===== src/rtl/pong_frame_renderer_pkg.sv =====
// rtl/pong_frame_renderer_pkg.sv - Pong renderer geometry, colours, reset positions and span-hit helper
package pong_frame_renderer_pkg;

    localparam int H         = 120;
    localparam int W         = 160;
    localparam int BLOCK     = 4;
    localparam int BALL_SIZE = 4;
    localparam int PADDLE_W  = 1;
    localparam int PADDLE_H  = 32;
    localparam int V_ACTIVE  = 480;

    localparam logic [11:0] COL_BG     = 12'h000;
    localparam logic [11:0] COL_BALL   = 12'hFFF;
    localparam logic [11:0] COL_PLAYER = 12'h0F0;
    localparam logic [11:0] COL_COM    = 12'hF00;
    localparam logic [11:0] COL_NET    = 12'h888;
    localparam logic [11:0] COL_DIGIT  = 12'hFFF;

    localparam logic [7:0] BALL_X_RST   = 8'd80;
    localparam logic [6:0] BALL_Y_RST   = 7'd60;
    localparam logic [7:0] PLAYER_X_RST = 8'd3;
    localparam logic [7:0] COM_X_RST    = 8'd156;

    localparam int DIGIT_ROW        = 4;
    localparam int DIGIT_H          = 5;
    localparam int DIGIT_W          = 3;
    localparam int PLAYER_DIGIT_COL = 64;
    localparam int COM_DIGIT_COL    = 93;
    localparam int WIN_SCORE        = 10;

    // True when pos lies in [start, start+size); the sum is one bit wider so it never wraps
    function automatic logic spanHit(input logic [7:0] pos, input logic [7:0] start,
                                     input logic [7:0] size);
        logic [8:0] endExcl;
        endExcl = {1'b0, start} + {1'b0, size};
        return (pos >= start) && ({1'b0, pos} < endExcl);
    endfunction

endpackage


===== src/rtl/pong_frame_renderer_if.sv =====
// rtl/pong_frame_renderer_if.sv - game-state bus between Pong game logic and the renderer
interface pong_frame_renderer_if;
    logic [7:0] ballX_in;
    logic [6:0] ballY_in;
    logic [7:0] playerXPos_in;
    logic [6:0] playerYPos_in;
    logic [7:0] comXPos_in;
    logic [6:0] comYPos_in;
    logic [3:0] playerScore_in;
    logic [3:0] comScore_in;
    logic       frame_tick;

    modport master (
        output ballX_in, ballY_in, playerXPos_in, playerYPos_in,
               comXPos_in, comYPos_in, playerScore_in, comScore_in,
        input  frame_tick
    );

    modport slave (
        input  ballX_in, ballY_in, playerXPos_in, playerYPos_in,
               comXPos_in, comYPos_in, playerScore_in, comScore_in,
        output frame_tick
    );
endinterface


===== src/rtl/score_glyph_rom.sv =====
// rtl/score_glyph_rom.sv - 3x5 score digit glyphs; 10..15 give a solid win block
module score_glyph_rom (
    input  logic [3:0] digit,
    input  logic [2:0] row,
    input  logic [1:0] col,
    output logic       pixel
);
    logic [14:0] glyph;
    logic [3:0]  bitIdx;

    // Glyph rows packed top row first, leftmost column in the MSB of each 3-bit row
    always_comb begin
        glyph  = 15'b111_111_111_111_111;
        bitIdx = 4'(row) * 4'd3 + 4'(col);
        case (digit)
            4'd0: glyph = 15'b111_101_101_101_111;
            4'd1: glyph = 15'b010_110_010_010_111;
            4'd2: glyph = 15'b111_001_111_100_111;
            4'd3: glyph = 15'b111_001_111_001_111;
            4'd4: glyph = 15'b101_101_111_001_001;
            4'd5: glyph = 15'b111_100_111_001_111;
            4'd6: glyph = 15'b111_100_111_101_111;
            4'd7: glyph = 15'b111_001_001_001_001;
            4'd8: glyph = 15'b111_101_111_101_111;
            4'd9: glyph = 15'b111_101_111_001_111;
            default: glyph = 15'b111_111_111_111_111;
        endcase
        pixel = (row <= 3'd4 && col <= 2'd2) ? glyph[4'd14 - bitIdx] : 1'b0;
    end
endmodule


===== src/rtl/pong_frame_renderer.sv =====
// rtl/pong_frame_renderer.sv - Pong pixel renderer, 2-cycle pipeline; SCORE_DISPLAY_EN adds score digits
module pong_frame_renderer
    import pong_frame_renderer_pkg::*;
(
    input  logic        VGA_CLK,
    input  logic        reset,
    input  logic [9:0]  hcount,
    input  logic [9:0]  vcount,
    input  logic        video_on,
    input  logic        hsync_in,
    input  logic        vsync_in,
    pong_frame_renderer_if.slave gameBus,
    output logic [11:0] rgb,
    output logic        hsync_out,
    output logic        vsync_out
);
    logic [7:0] gx;
    logic [6:0] gy;
    logic       unusedRasterBits;
    logic       frameStart;

    assign gx = hcount[9:2];
    assign gy = vcount[8:2];
    assign unusedRasterBits = ^{hcount[1:0], vcount[1:0], vcount[9]};
    assign frameStart = (hcount == 10'd0) && (vcount == 10'(V_ACTIVE));
    assign gameBus.frame_tick = frameStart && !reset;

    logic [7:0] snapBallX, snapPlayerX, snapComX;
    logic [6:0] snapBallY, snapPlayerY, snapComY;

    // Capture the whole game state on the frame tick so one frame never mixes two states
    always_ff @(posedge VGA_CLK) begin
        if (reset) begin
            snapBallX   <= BALL_X_RST;
            snapBallY   <= BALL_Y_RST;
            snapPlayerX <= PLAYER_X_RST;
            snapPlayerY <= 7'd0;
            snapComX    <= COM_X_RST;
            snapComY    <= 7'd0;
        end else if (frameStart) begin
            snapBallX   <= gameBus.ballX_in;
            snapBallY   <= gameBus.ballY_in;
            snapPlayerX <= gameBus.playerXPos_in;
            snapPlayerY <= gameBus.playerYPos_in;
            snapComX    <= gameBus.comXPos_in;
            snapComY    <= gameBus.comYPos_in;
        end
    end

    logic gameOver;
    logic digitHit;

`ifdef SCORE_DISPLAY_EN
    logic [3:0] snapPlayerScore, snapComScore;
    logic       inPlayerDigit, inComDigit, playerPixel, comPixel;
    logic [2:0] glyphRow;

    // Scores share the once-per-frame capture with the positions
    always_ff @(posedge VGA_CLK) begin
        if (reset) begin
            snapPlayerScore <= 4'd0;
            snapComScore    <= 4'd0;
        end else if (frameStart) begin
            snapPlayerScore <= gameBus.playerScore_in;
            snapComScore    <= gameBus.comScore_in;
        end
    end

    assign gameOver = (snapPlayerScore == 4'(WIN_SCORE)) || (snapComScore == 4'(WIN_SCORE));
    assign inPlayerDigit = spanHit(gx, 8'(PLAYER_DIGIT_COL), 8'(DIGIT_W))
                        && spanHit({1'b0, gy}, 8'(DIGIT_ROW), 8'(DIGIT_H));
    assign inComDigit = spanHit(gx, 8'(COM_DIGIT_COL), 8'(DIGIT_W))
                     && spanHit({1'b0, gy}, 8'(DIGIT_ROW), 8'(DIGIT_H));
    // Low bits suffice: the digit boxes are only 5 rows and 3 columns wide
    assign glyphRow = gy[2:0] - 3'(DIGIT_ROW);

    score_glyph_rom playerGlyph (
        .digit (snapPlayerScore),
        .row   (glyphRow),
        .col   (gx[1:0] - 2'(PLAYER_DIGIT_COL)),
        .pixel (playerPixel)
    );

    score_glyph_rom comGlyph (
        .digit (snapComScore),
        .row   (glyphRow),
        .col   (gx[1:0] - 2'(COM_DIGIT_COL)),
        .pixel (comPixel)
    );

    assign digitHit = (inPlayerDigit && playerPixel) || (inComDigit && comPixel);
`else
    logic unusedScoreBits;
    assign unusedScoreBits = ^{gameBus.playerScore_in, gameBus.comScore_in};
    assign gameOver = 1'b0;
    assign digitHit = 1'b0;
`endif

    logic ballHit, playerHit, comHit, netHit;

    assign ballHit = !gameOver
                  && spanHit(gx, snapBallX, 8'(BALL_SIZE))
                  && spanHit({1'b0, gy}, {1'b0, snapBallY}, 8'(BALL_SIZE));
    assign playerHit = spanHit(gx, snapPlayerX, 8'(PADDLE_W))
                    && spanHit({1'b0, gy}, {1'b0, snapPlayerY}, 8'(PADDLE_H));
    assign comHit = spanHit(gx, snapComX, 8'(PADDLE_W))
                 && spanHit({1'b0, gy}, {1'b0, snapComY}, 8'(PADDLE_H));
    assign netHit = (gx == 8'(W / 2)) && !gy[2];

    logic videoOnS1, ballHitS1, playerHitS1, comHitS1, digitHitS1, netHitS1;
    logic hsyncS1, vsyncS1;

    // Stage 1: register the per-layer hit flags and the active-video flag
    always_ff @(posedge VGA_CLK) begin
        if (reset) begin
            videoOnS1   <= 1'b0;
            ballHitS1   <= 1'b0;
            playerHitS1 <= 1'b0;
            comHitS1    <= 1'b0;
            digitHitS1  <= 1'b0;
            netHitS1    <= 1'b0;
        end else begin
            videoOnS1   <= video_on;
            ballHitS1   <= ballHit;
            playerHitS1 <= playerHit;
            comHitS1    <= comHit;
            digitHitS1  <= digitHit;
            netHitS1    <= netHit;
        end
    end

    // Stage 2: resolve layer priority into the registered colour, black outside active video
    always_ff @(posedge VGA_CLK) begin
        if (reset || !videoOnS1)  rgb <= COL_BG;
        else if (ballHitS1)       rgb <= COL_BALL;
        else if (playerHitS1)     rgb <= COL_PLAYER;
        else if (comHitS1)        rgb <= COL_COM;
        else if (digitHitS1)      rgb <= COL_DIGIT;
        else if (netHitS1)        rgb <= COL_NET;
        else                      rgb <= COL_BG;
    end

    // Delay the syncs through two stages so they line up with rgb
    always_ff @(posedge VGA_CLK) begin
        if (reset) begin
            hsyncS1   <= 1'b0;
            vsyncS1   <= 1'b0;
            hsync_out <= 1'b0;
            vsync_out <= 1'b0;
        end else begin
            hsyncS1   <= hsync_in;
            vsyncS1   <= vsync_in;
            hsync_out <= hsyncS1;
            vsync_out <= vsyncS1;
        end
    end
endmodule


===== src/flat_wrapper.sv =====
// flat-port wrapper written by rule: the top's interface ports become plain ports
module pong_frame_renderer_flat import pong_frame_renderer_pkg::*;
  (VGA_CLK, reset, hcount, vcount, video_on, hsync_in, vsync_in, rgb, hsync_out, vsync_out, gameBus_ballX_in, gameBus_ballY_in, gameBus_playerXPos_in, gameBus_playerYPos_in, gameBus_comXPos_in, gameBus_comYPos_in, gameBus_playerScore_in, gameBus_comScore_in, gameBus_frame_tick);
  pong_frame_renderer_if gameBus_i ();
  input  logic VGA_CLK;
  input  logic reset;
  input  logic [9:0] hcount;
  input  logic [9:0] vcount;
  input  logic video_on;
  input  logic hsync_in;
  input  logic vsync_in;
  output logic [11:0] rgb;
  output logic hsync_out;
  output logic vsync_out;
  input wire logic [$bits(gameBus_i.ballX_in)-1:0] gameBus_ballX_in;
  input wire logic [$bits(gameBus_i.ballY_in)-1:0] gameBus_ballY_in;
  input wire logic [$bits(gameBus_i.playerXPos_in)-1:0] gameBus_playerXPos_in;
  input wire logic [$bits(gameBus_i.playerYPos_in)-1:0] gameBus_playerYPos_in;
  input wire logic [$bits(gameBus_i.comXPos_in)-1:0] gameBus_comXPos_in;
  input wire logic [$bits(gameBus_i.comYPos_in)-1:0] gameBus_comYPos_in;
  input wire logic [$bits(gameBus_i.playerScore_in)-1:0] gameBus_playerScore_in;
  input wire logic [$bits(gameBus_i.comScore_in)-1:0] gameBus_comScore_in;
  output wire logic [$bits(gameBus_i.frame_tick)-1:0] gameBus_frame_tick;
  assign gameBus_i.ballX_in = gameBus_ballX_in;
  assign gameBus_i.ballY_in = gameBus_ballY_in;
  assign gameBus_i.playerXPos_in = gameBus_playerXPos_in;
  assign gameBus_i.playerYPos_in = gameBus_playerYPos_in;
  assign gameBus_i.comXPos_in = gameBus_comXPos_in;
  assign gameBus_i.comYPos_in = gameBus_comYPos_in;
  assign gameBus_i.playerScore_in = gameBus_playerScore_in;
  assign gameBus_i.comScore_in = gameBus_comScore_in;
  assign gameBus_frame_tick = gameBus_i.frame_tick;
  pong_frame_renderer u_core (.VGA_CLK(VGA_CLK), .reset(reset), .hcount(hcount), .vcount(vcount), .video_on(video_on), .hsync_in(hsync_in), .vsync_in(vsync_in), .gameBus(gameBus_i), .rgb(rgb), .hsync_out(hsync_out), .vsync_out(vsync_out));
endmodule

===== config.mk =====
export PLATFORM = ihp-sg13g2
export DESIGN_NAME = pong_frame_renderer_flat
export DESIGN_NICKNAME = d
export VERILOG_FILES = /design/src/rtl/pong_frame_renderer_pkg.sv /design/src/rtl/pong_frame_renderer_if.sv /design/src/rtl/score_glyph_rom.sv /design/src/rtl/pong_frame_renderer.sv /design/src/flat_wrapper.sv
export SDC_FILE = /design/constraint.sdc
export NUM_CORES = 1
export LEC_CHECK = 0
export BUFFER_PORTS_ARGS = -buffer_cell sg13g2_buf_2
export CORE_ASPECT_RATIO = 0.6
export CORE_MARGIN = 20
export CORE_UTILIZATION = 45
export CTS_BUF_LIST = sg13g2_buf_2 sg13g2_buf_4 sg13g2_buf_8
export CTS_CLUSTER_SIZE = 7
export DETAILED_ROUTE_END_ITERATION = 10
export PLACE_DENSITY = 0.7
export SKIP_CTS_REPAIR_TIMING = 1
export SYNTH_ARGS = -nofsm -noshare
export SYNTH_HDL_FRONTEND = slang
export SYNTH_SLANG_ARGS = --single-unit

===== constraint.sdc =====
create_clock -name VGA_CLK -period 1.2 [get_ports VGA_CLK]
set_clock_uncertainty 0.1 [all_clocks]
set_input_delay 0.18 -clock VGA_CLK [delete_from_list [all_inputs] [get_ports VGA_CLK]]
set_output_delay 0.18 -clock VGA_CLK [all_outputs]
set_load 0.02 [all_outputs]

==> results of run 1 <==
-- cells by family after synthesis --
group | synth area share [%]
AND/OR/NAND/NOR | 25.6
buffers and inverters | 8.08
multiplexers | 3.49
XOR/XNOR | 3.84
AO/OA/AOI/OAI | 15.7
flip-flops | 43.2
other | 0.107
-- power by group --
| part | internal, mW | switching, mW | total (mW) |
|---|---|---|---|
| Sequential | 2.66 | 0.00119 | 2.66 |
| Combinational | 0.141 | 0.169 | 0.310 |
| Clock | 1.04 | 0.587 | 1.62 |
| Total | 3.84 | 0.757 | 4.59 |
-- critical path: stages (launching register included) --
cell	delay, ns
dfrbpq_1	0.19
nor2b_2	0.09
nor3_1	0.07
o21ai_1	0.16
a21oi_1	0.10
o21ai_1	0.13
mux2_1	0.19
a221oi_1	0.12
-- worst paths after layout --
path	end	slack (ns)
min reg2reg	u_core.hsync_out	0.16
min	u_core.snapBallX[1]	0.03
max reg2reg	u_core.playerHitS1	-0.08
max	u_core.playerHitS1	-0.08
-- cell usage after synthesis, drive strengths merged --
cell	n	area, um2
nand2	86	726
dfrbpq	60	2940
a21oi	51	604
o21ai	30	272
buf	28	421
nor2b	22	200
inv	21	129
nor2	20	145
nand2b	14	127
mux2	13	238
nor3	13	125
or2	13	118
xnor2	10	145
nor4	8	109
xor2	8	116
a221oi	7	102
nand4	7	76.2
a22oi	6	65.1
nand3	6	54.4
a21o	2	25.4
or3	2	27.2
and2	1	9.07
and3	1	12.7
nand3b	1	12.7
tiehi	1	7.26
-- sequential cells by signal (all words and copies together), names as in the netlist, 6 cells and up --
register	flops
u_core.snapComX	8
u_core.snapComY	7
u_core.snapBallX	8
u_core.snapBallY	7
u_core.snapPlayerX	8
u_core.snapPlayerY	7
u_core.rgb	6
-- cell type report --
class                      count  area (um2)  share of cell area, %
tie                           60         435                   4.63
multi-input combinational    321        3450                   36.7
clock buffer                  17         401                   4.26
sequential                    60        2940                   31.3
clock inverter                 4        21.8                  0.232
inverter                      21         132                   1.41
timing repair buffer         188        2020                   21.5
-- layer usage --
layer   vias to the layer above  global-route usage (%)  share of wire, %
Metal1                     1914                       -                 -
Metal2                     1560                    18.1                50
Metal4                        0                       0               3.1
Metal3                       90                    13.3                46
Metal5                        -                       0                 0
==> results_dict.tcl, run 1 <==
set metrics [dict create \
    crit_start "u_core.snapPlayerY[3]" \
    numCtsBuffers 17 \
    clk_latency_ns 0.22 \
    nets 747 \
    drv_fanout 1 \
    netlist_area_mm2 0.00681 \
    ant_nets 0 \
    fillCellCount 745 \
    die_w_um 199 \
    grt.total_usage_pct 7.70 \
    die_y_um 135 \
    holdPathStages 3 \
    holdWs_ns 0.0261 \
    most-common-layout-cells "buf_2, buf_1, tiehi, dfrbpq_1, nand2_1" \
    cts_buffer_depth 2 \
    synth_area_per_cell_um2 15.8 \
    start_kind "flip-flop" \
    ys_ff_latch 60 \
    hpwlAfterDp_um 12400 \
    cp.required_ns 1.18 \
    slew_headroom_pct 91.0 \
    maxCapViolations 0 \
    pre_cts_ws_ns -0.304 \
    final_cell_count_no_fill 671 \
    slew_violations 0 \
    area_growth_pct 38.2 \
    viasPerCell 5.31 \
    first_global_vias 3647 \
    gp_congestion 0.508 \
    drc_errors 0 \
    fp.coreArea_mm2 0.0144 \
    setup_slack_ns -0.0848 \
    cts_max_level 4 \
    dr_wl_metal3_um 7210 \
    grt_pass1_wl_um 23000 \
    diodes 0 \
    final.period_utilization_pct 107 \
    worst_pin_slew_ns 0.226 \
    tritoncts "done" \
    setup_viol 34 \
    fmax_mhz 778 \
    hold_path.class "input pin to flip-flop" \
    row_count 24 \
    syn_inst 431 \
    critPathKind "flip-flop to flip-flop" \
    power.leakage_nw 375 \
    final_common_cell "buf_2" \
    antenna_found_initial 0 \
    drive_gt1_share_pct 32.9 \
    vias 3564 \
    powerDensity_mw_per_mm2 489 \
    start_util_pct 47.4 \
    cts_root_buf "buf_8" \
    peakVddDrop_mv 10.2 \
    first_pass_iters 4 \
    grt_max_degree 17 \
    yosysSeqAreaShare_pct 43.2 \
    arrival_ns 1.27 \
    min_from "gameBus_ballX_in[1]" \
    wl_metal2_um 7820 \
    status "complete, but fails checks" \
    clk_pin_slew_ns 0.03 \
    clock-sinks 60 \
    critPathMaxFanout 3 \
    final_util_pct 65.4 \
    design_power_total_mw 4.59 \
    endpoint_kind "flip-flop" \
    drt_wl_total_um 15500 \
    grt_setup_unrepaired "yes" \
    dpl_cell_area_mm2 0.00838 \
    reg2reg_from "u_core.snapPlayerY[3]" \
    wl_metal4_um 487 \
    fin_crit_ns 1.28 \
    post_synth_num_cell_types 37 \
    port_buffers 84 \
    overflow 0 \
    totalNegativeSetupSlack_ns -0.852 \
    reg2reg_depth 7 \
    io_pins 93 \
    final_area_mm2 0.00940 \
    initialDrtViolationCount 165 \
    dieArea_mm2 0.0269 \
    placed_cells 642 \
    hold_violations 0 \
    violations "max-fanout violations, negative setup slack" \
    tap-cell-count 0 \
    wire_per_inst_um 23.1 \
    ys_warn_count 1 \
]
Power figures use the tool's default switching activity.
==> run 2: changes to the inputs <==
Settings changed: PLACE_DENSITY 0.7 to 0.71.
==> results_dict.tcl, run 2 (synthesis results as in run 1) <==
set metrics [dict create \
    status "complete, but fails checks" \
    violations "max-fanout violations, negative setup slack" \
    final_util_pct 63.5 \
    hold_path.class "input pin to flip-flop" \
    peakVddDrop_mv 19.4 \
    tritoncts "done" \
    slowest_delay_ns 0.18 \
    hold_violations 0 \
    dpl_cell_area_mm2 0.00842 \
    cts_buffer_depth 2 \
    final_cell_count_no_fill 662 \
    power.leakage_nw 380 \
    start_util_pct 47.4 \
    maxCapViolations 0 \
    grt_pass1_wl_um 23700 \
    vias 3473 \
    totalNegativeSetupSlack_ns -0.0796 \
    gp_congestion 0.512 \
    final_common_cell "buf_2" \
    pre_cts_ws_ns -0.273 \
    die_w_um 199 \
    antenna_found_initial 0 \
    drive_gt1_share_pct 30.7 \
    wire_per_inst_um 22.6 \
    endpoint_kind "flip-flop" \
    slowest_stage "dfrbpq_1" \
    crit_start "u_core.snapBallX[3]" \
    timing.critical_path.mode_cell "a221oi_1" \
    viasPerCell 5.25 \
    cp_num_buf_inv 1 \
    fin_crit_ns 1.25 \
    nets 738 \
    ant_nets 0 \
    slew_violations 0 \
    critPathKind "flip-flop to flip-flop" \
    clk_pin_slew_ns 0.03 \
    row_count 24 \
    port_buffers 84 \
    cts_root_buf "buf_8" \
    drt_wl_total_um 15000 \
    area_growth_pct 34.0 \
    design_power_total_mw 4.60 \
    numCtsBuffers 17 \
    dr_wl_metal3_um 7050 \
    initialDrtViolationCount 239 \
    first_pass_iters 4 \
    overflow 0 \
    wl_metal4_um 290 \
    worstPathCellList "buf_1 -> nand3_1 -> nor3_1 -> a221oi_1 -> nor2b_2 -> a221oi_1 -> nor4_1" \
    drv_fanout 1 \
    hpwlAfterDp_um 12400 \
    cp-endpoint "u_core.ballHitS1" \
    regArea_mm2 0.00294 \
    holdWs_ns 0.0258 \
    fmax_mhz 802 \
    cp.required_ns 1.20 \
    final.period_utilization_pct 104 \
    reg2reg_from "u_core.snapBallX[3]" \
    clk_latency_ns 0.22 \
    grt.total_usage_pct 7.81 \
    r2r_slack_ns -0.05 \
    critPathMaxFanout 5 \
    multiInputGateArea_mm2 0.00338 \
    largest_registers "u_core.snapBallX x8, u_core.snapComX x8, u_core.snapPlayerX x8" \
    clock-sinks 60 \
    r2r-end "u_core.ballHitS1" \
    arrival_ns 1.25 \
    most-common-layout-cells "buf_2, buf_1, tiehi, dfrbpq_1, nand2_1" \
    wl_metal2_um 7650 \
    diodes 0 \
    drc_errors 0 \
    fillCellCount 780 \
    setup_slack_ns -0.0473 \
    start_kind "flip-flop" \
    first_global_vias 3719 \
    critPathTopFamily "simple AND/OR/NAND/NOR gates" \
    fp.coreArea_mm2 0.0144 \
    dieArea_mm2 0.0269 \
    final_area_mm2 0.00912 \
    slew_headroom_pct 91.1 \
    placed_cells 636 \
    min_from "gameBus_ballX_in[5]" \
    worst_pin_slew_ns 0.223 \
    grt_setup_unrepaired "yes" \
    io_pins 93 \
    holdPathStages 3 \
    setup_viol 4 \
    tap-cell-count 0 \
    powerDensity_mw_per_mm2 504 \
    cts_max_level 4 \
    grt_max_degree 17 \
    cp_num_cells 7 \
    reg2reg_depth 7 \
    die_y_um 135 \
]
run 2: cell count changes in the layout (fill, tap and decap cells not counted), sizes merged:
cell	before	now
buf	202	193
run 2: worst min-delay path by stage:
stage	to	slack [ns]
2_1_floorplan	u_core.hsync_out	0.15
3_3_place_gp	u_core.vsync_out	0.15
3_5_place_dp	u_core.hsync_out	0.15
4_1_cts	u_core.hsyncS1	-0.003
5_1_grt	u_core.snapPlayerY[6]	0.009
6_report	u_core.snapBallX[5]	0.03
run 2: worst reg2reg max path, stage delays in order (launching register included):
cell	delay [ns]
dfrbpq_1	0.18
buf_1	0.12
nand3_1	0.17
nor3_1	0.14
a221oi_1	0.06
nor2b_2	0.10
a221oi_1	0.16
nor4_1	0.08
run 2: layer usage:
layer / GRT usage [%] / vias to the layer above / part of all wire (%)
Metal5: 0 / - / 0
Metal4: 0.103 / 0 / 1.9
Metal2: 18.4 / 1515 / 51
Metal1: - / 1897 / -
Metal3: 13.4 / 61 / 47
run 2: layout make-up:
type / instances / area share [%]
multi-input combinational: 321 / 37.0
sequential: 60 / 32.3
timing repair buffer: 179 / 19.8
tie: 60 / 4.78
clock buffer: 17 / 4.40
inverter: 21 / 1.45
clock inverter: 4 / 0.239
run 2: report_power, final:
part           switching (mW)  total [mW]  internal [mW]
Combinational           0.164       0.314          0.150
Sequential            0.00115        2.66           2.66
Clock                   0.588        1.63           1.04
Total                   0.753        4.60           3.85
==> run 3: changes to the inputs <==
Settings changed: REMOVE_ABC_BUFFERS from default to 1.
==> results_dict.tcl, run 3 (synthesis results as in run 1) <==
set metrics [dict create \
    power.leakage_nw 382 \
    first_global_vias 3668 \
    initialDrtViolationCount 250 \
    grt_max_degree 17 \
    critPathKind "flip-flop to flip-flop" \
    viasPerCell 5.23 \
    hpwlAfterDp_um 12600 \
    worst_pin_slew_ns 0.212 \
    cp.required_ns 1.18 \
    port_buffers 84 \
    drc_errors 0 \
    slew_headroom_pct 91.6 \
    die_w_um 199 \
    maxCapViolations 0 \
    totalNegativeSetupSlack_ns -0.161 \
    placed_cells 642 \
    final_cell_count_no_fill 670 \
    grt_pass1_wl_um 23300 \
    area_growth_pct 34.0 \
    arrival_ns 1.28 \
    drive_gt1_share_pct 30.3 \
    setup_viol 4 \
    fp.coreArea_mm2 0.0144 \
    diodes 0 \
    final_area_mm2 0.00912 \
    final.period_utilization_pct 108 \
    drt_wl_total_um 15100 \
    row_count 24 \
    start_kind "flip-flop" \
    violations "max-fanout violations, negative setup slack" \
    nets 746 \
    final_common_cell "buf_2" \
    start_util_pct 47.4 \
    cts_buffer_depth 2 \
    endpoint_kind "flip-flop" \
    pre_cts_ws_ns -0.254 \
    tap-cell-count 0 \
    drv_fanout 1 \
    numCtsBuffers 17 \
    dieArea_mm2 0.0269 \
    grt_setup_unrepaired "yes" \
    setup_slack_ns -0.0965 \
    vias 3502 \
    hold_violations 0 \
    wire_per_inst_um 22.6 \
    timing.critical_path.mode_cell "o21ai_1" \
    most-common-layout-cells "buf_2, buf_1, tiehi, nand2_1, dfrbpq_1" \
    slew_violations 0 \
    dpl_cell_area_mm2 0.00842 \
    gp_congestion 0.516 \
    cts_max_level 4 \
    critPathMaxFanout 4 \
    die_y_um 135 \
    antenna_found_initial 0 \
    wl_metal4_um 348 \
    largest_registers "u_core.snapBallX x8, u_core.snapComX x8, u_core.snapPlayerX x8" \
    wl_metal2_um 7450 \
    powerDensity_mw_per_mm2 505 \
    ant_nets 0 \
    hold_path.class "input pin to flip-flop" \
    fin_crit_ns 1.30 \
    first_pass_iters 4 \
    status "complete, but fails checks" \
    slowest_delay_ns 0.19 \
    peakVddDrop_mv 7.22 \
    worstPathCellList "nor2b_2 -> o21ai_1 -> buf_1 -> o21ai_1 -> a22oi_1 -> o21ai_1 -> nor4_2" \
    clk_pin_slew_ns 0.03 \
    tritoncts "done" \
    grt.total_usage_pct 7.80 \
    cts_root_buf "buf_8" \
    fmax_mhz 771 \
    overflow 0 \
    slowest_stage "dfrbpq_2" \
    io_pins 93 \
    clk_latency_ns 0.23 \
    dr_wl_metal3_um 7350 \
    clock-sinks 60 \
    r2r_slack_ns -0.1 \
]
run 3: path summary, 6_finish.rpt:
check | from | endpoint | cells past startpoint
setup / recovery | u_core.snapBallX[1] | u_core.ballHitS1 | 7
hold / removal | gameBus_comXPos_in[5] | u_core.snapComX[5] | 3
setup reg to reg | u_core.snapBallX[1] | u_core.ballHitS1 | 7
hold reg to reg | u_core.vsyncS1 | u_core.vsync_out | 1
run 3: through the flow:
step                      hold WS, ns  power (mW)  util (%)
after global routing          0.00673        4.73      63.5
after floorplan                 0.130        2.78         -
after global placement          0.150        2.96      58.6
after CTS                     -0.0128        4.60      61.6
final                          0.0202        4.60      63.5
after detailed placement        0.150        2.97      58.6
run 3: power by group:
part / internal (mW) / total [mW] / switching [mW]
Combinational: 0.155 / 0.321 / 0.166
Clock: 1.04 / 1.62 / 0.586
Sequential: 2.66 / 2.66 / 0.00118
run 3: final cells by class:
class / count / area [um2]
Timing Repair Buffer: 187 / 1820
Fill cell: 759 / 5250
Inverter: 21 / 129
Clock inverter: 4 / 21.8
Tie cell: 60 / 435
Multi-Input combinational cell: 321 / 3370
Clock buffer: 17 / 401
Sequential cell: 60 / 2940
run 3: critical path, delay by kind of cell (launching register included):
kind	cells	cell delay, ns
buf+inv	1	0.12
simple gates	2	0.24
compound gates	4	0.50
flops	1	0.19
run 3: layer usage:
| layer | part of all wire [%] | vias up | GRT usage [%] |
|---|---|---|---|
| Metal2 | 49 | 1513 | 17.6 |
| Metal3 | 49 | 73 | 13.8 |
| Metal1 | - | 1916 | - |
| Metal4 | 2.3 | 0 | 0.206 |
| Metal5 | 0 | - | 0 |
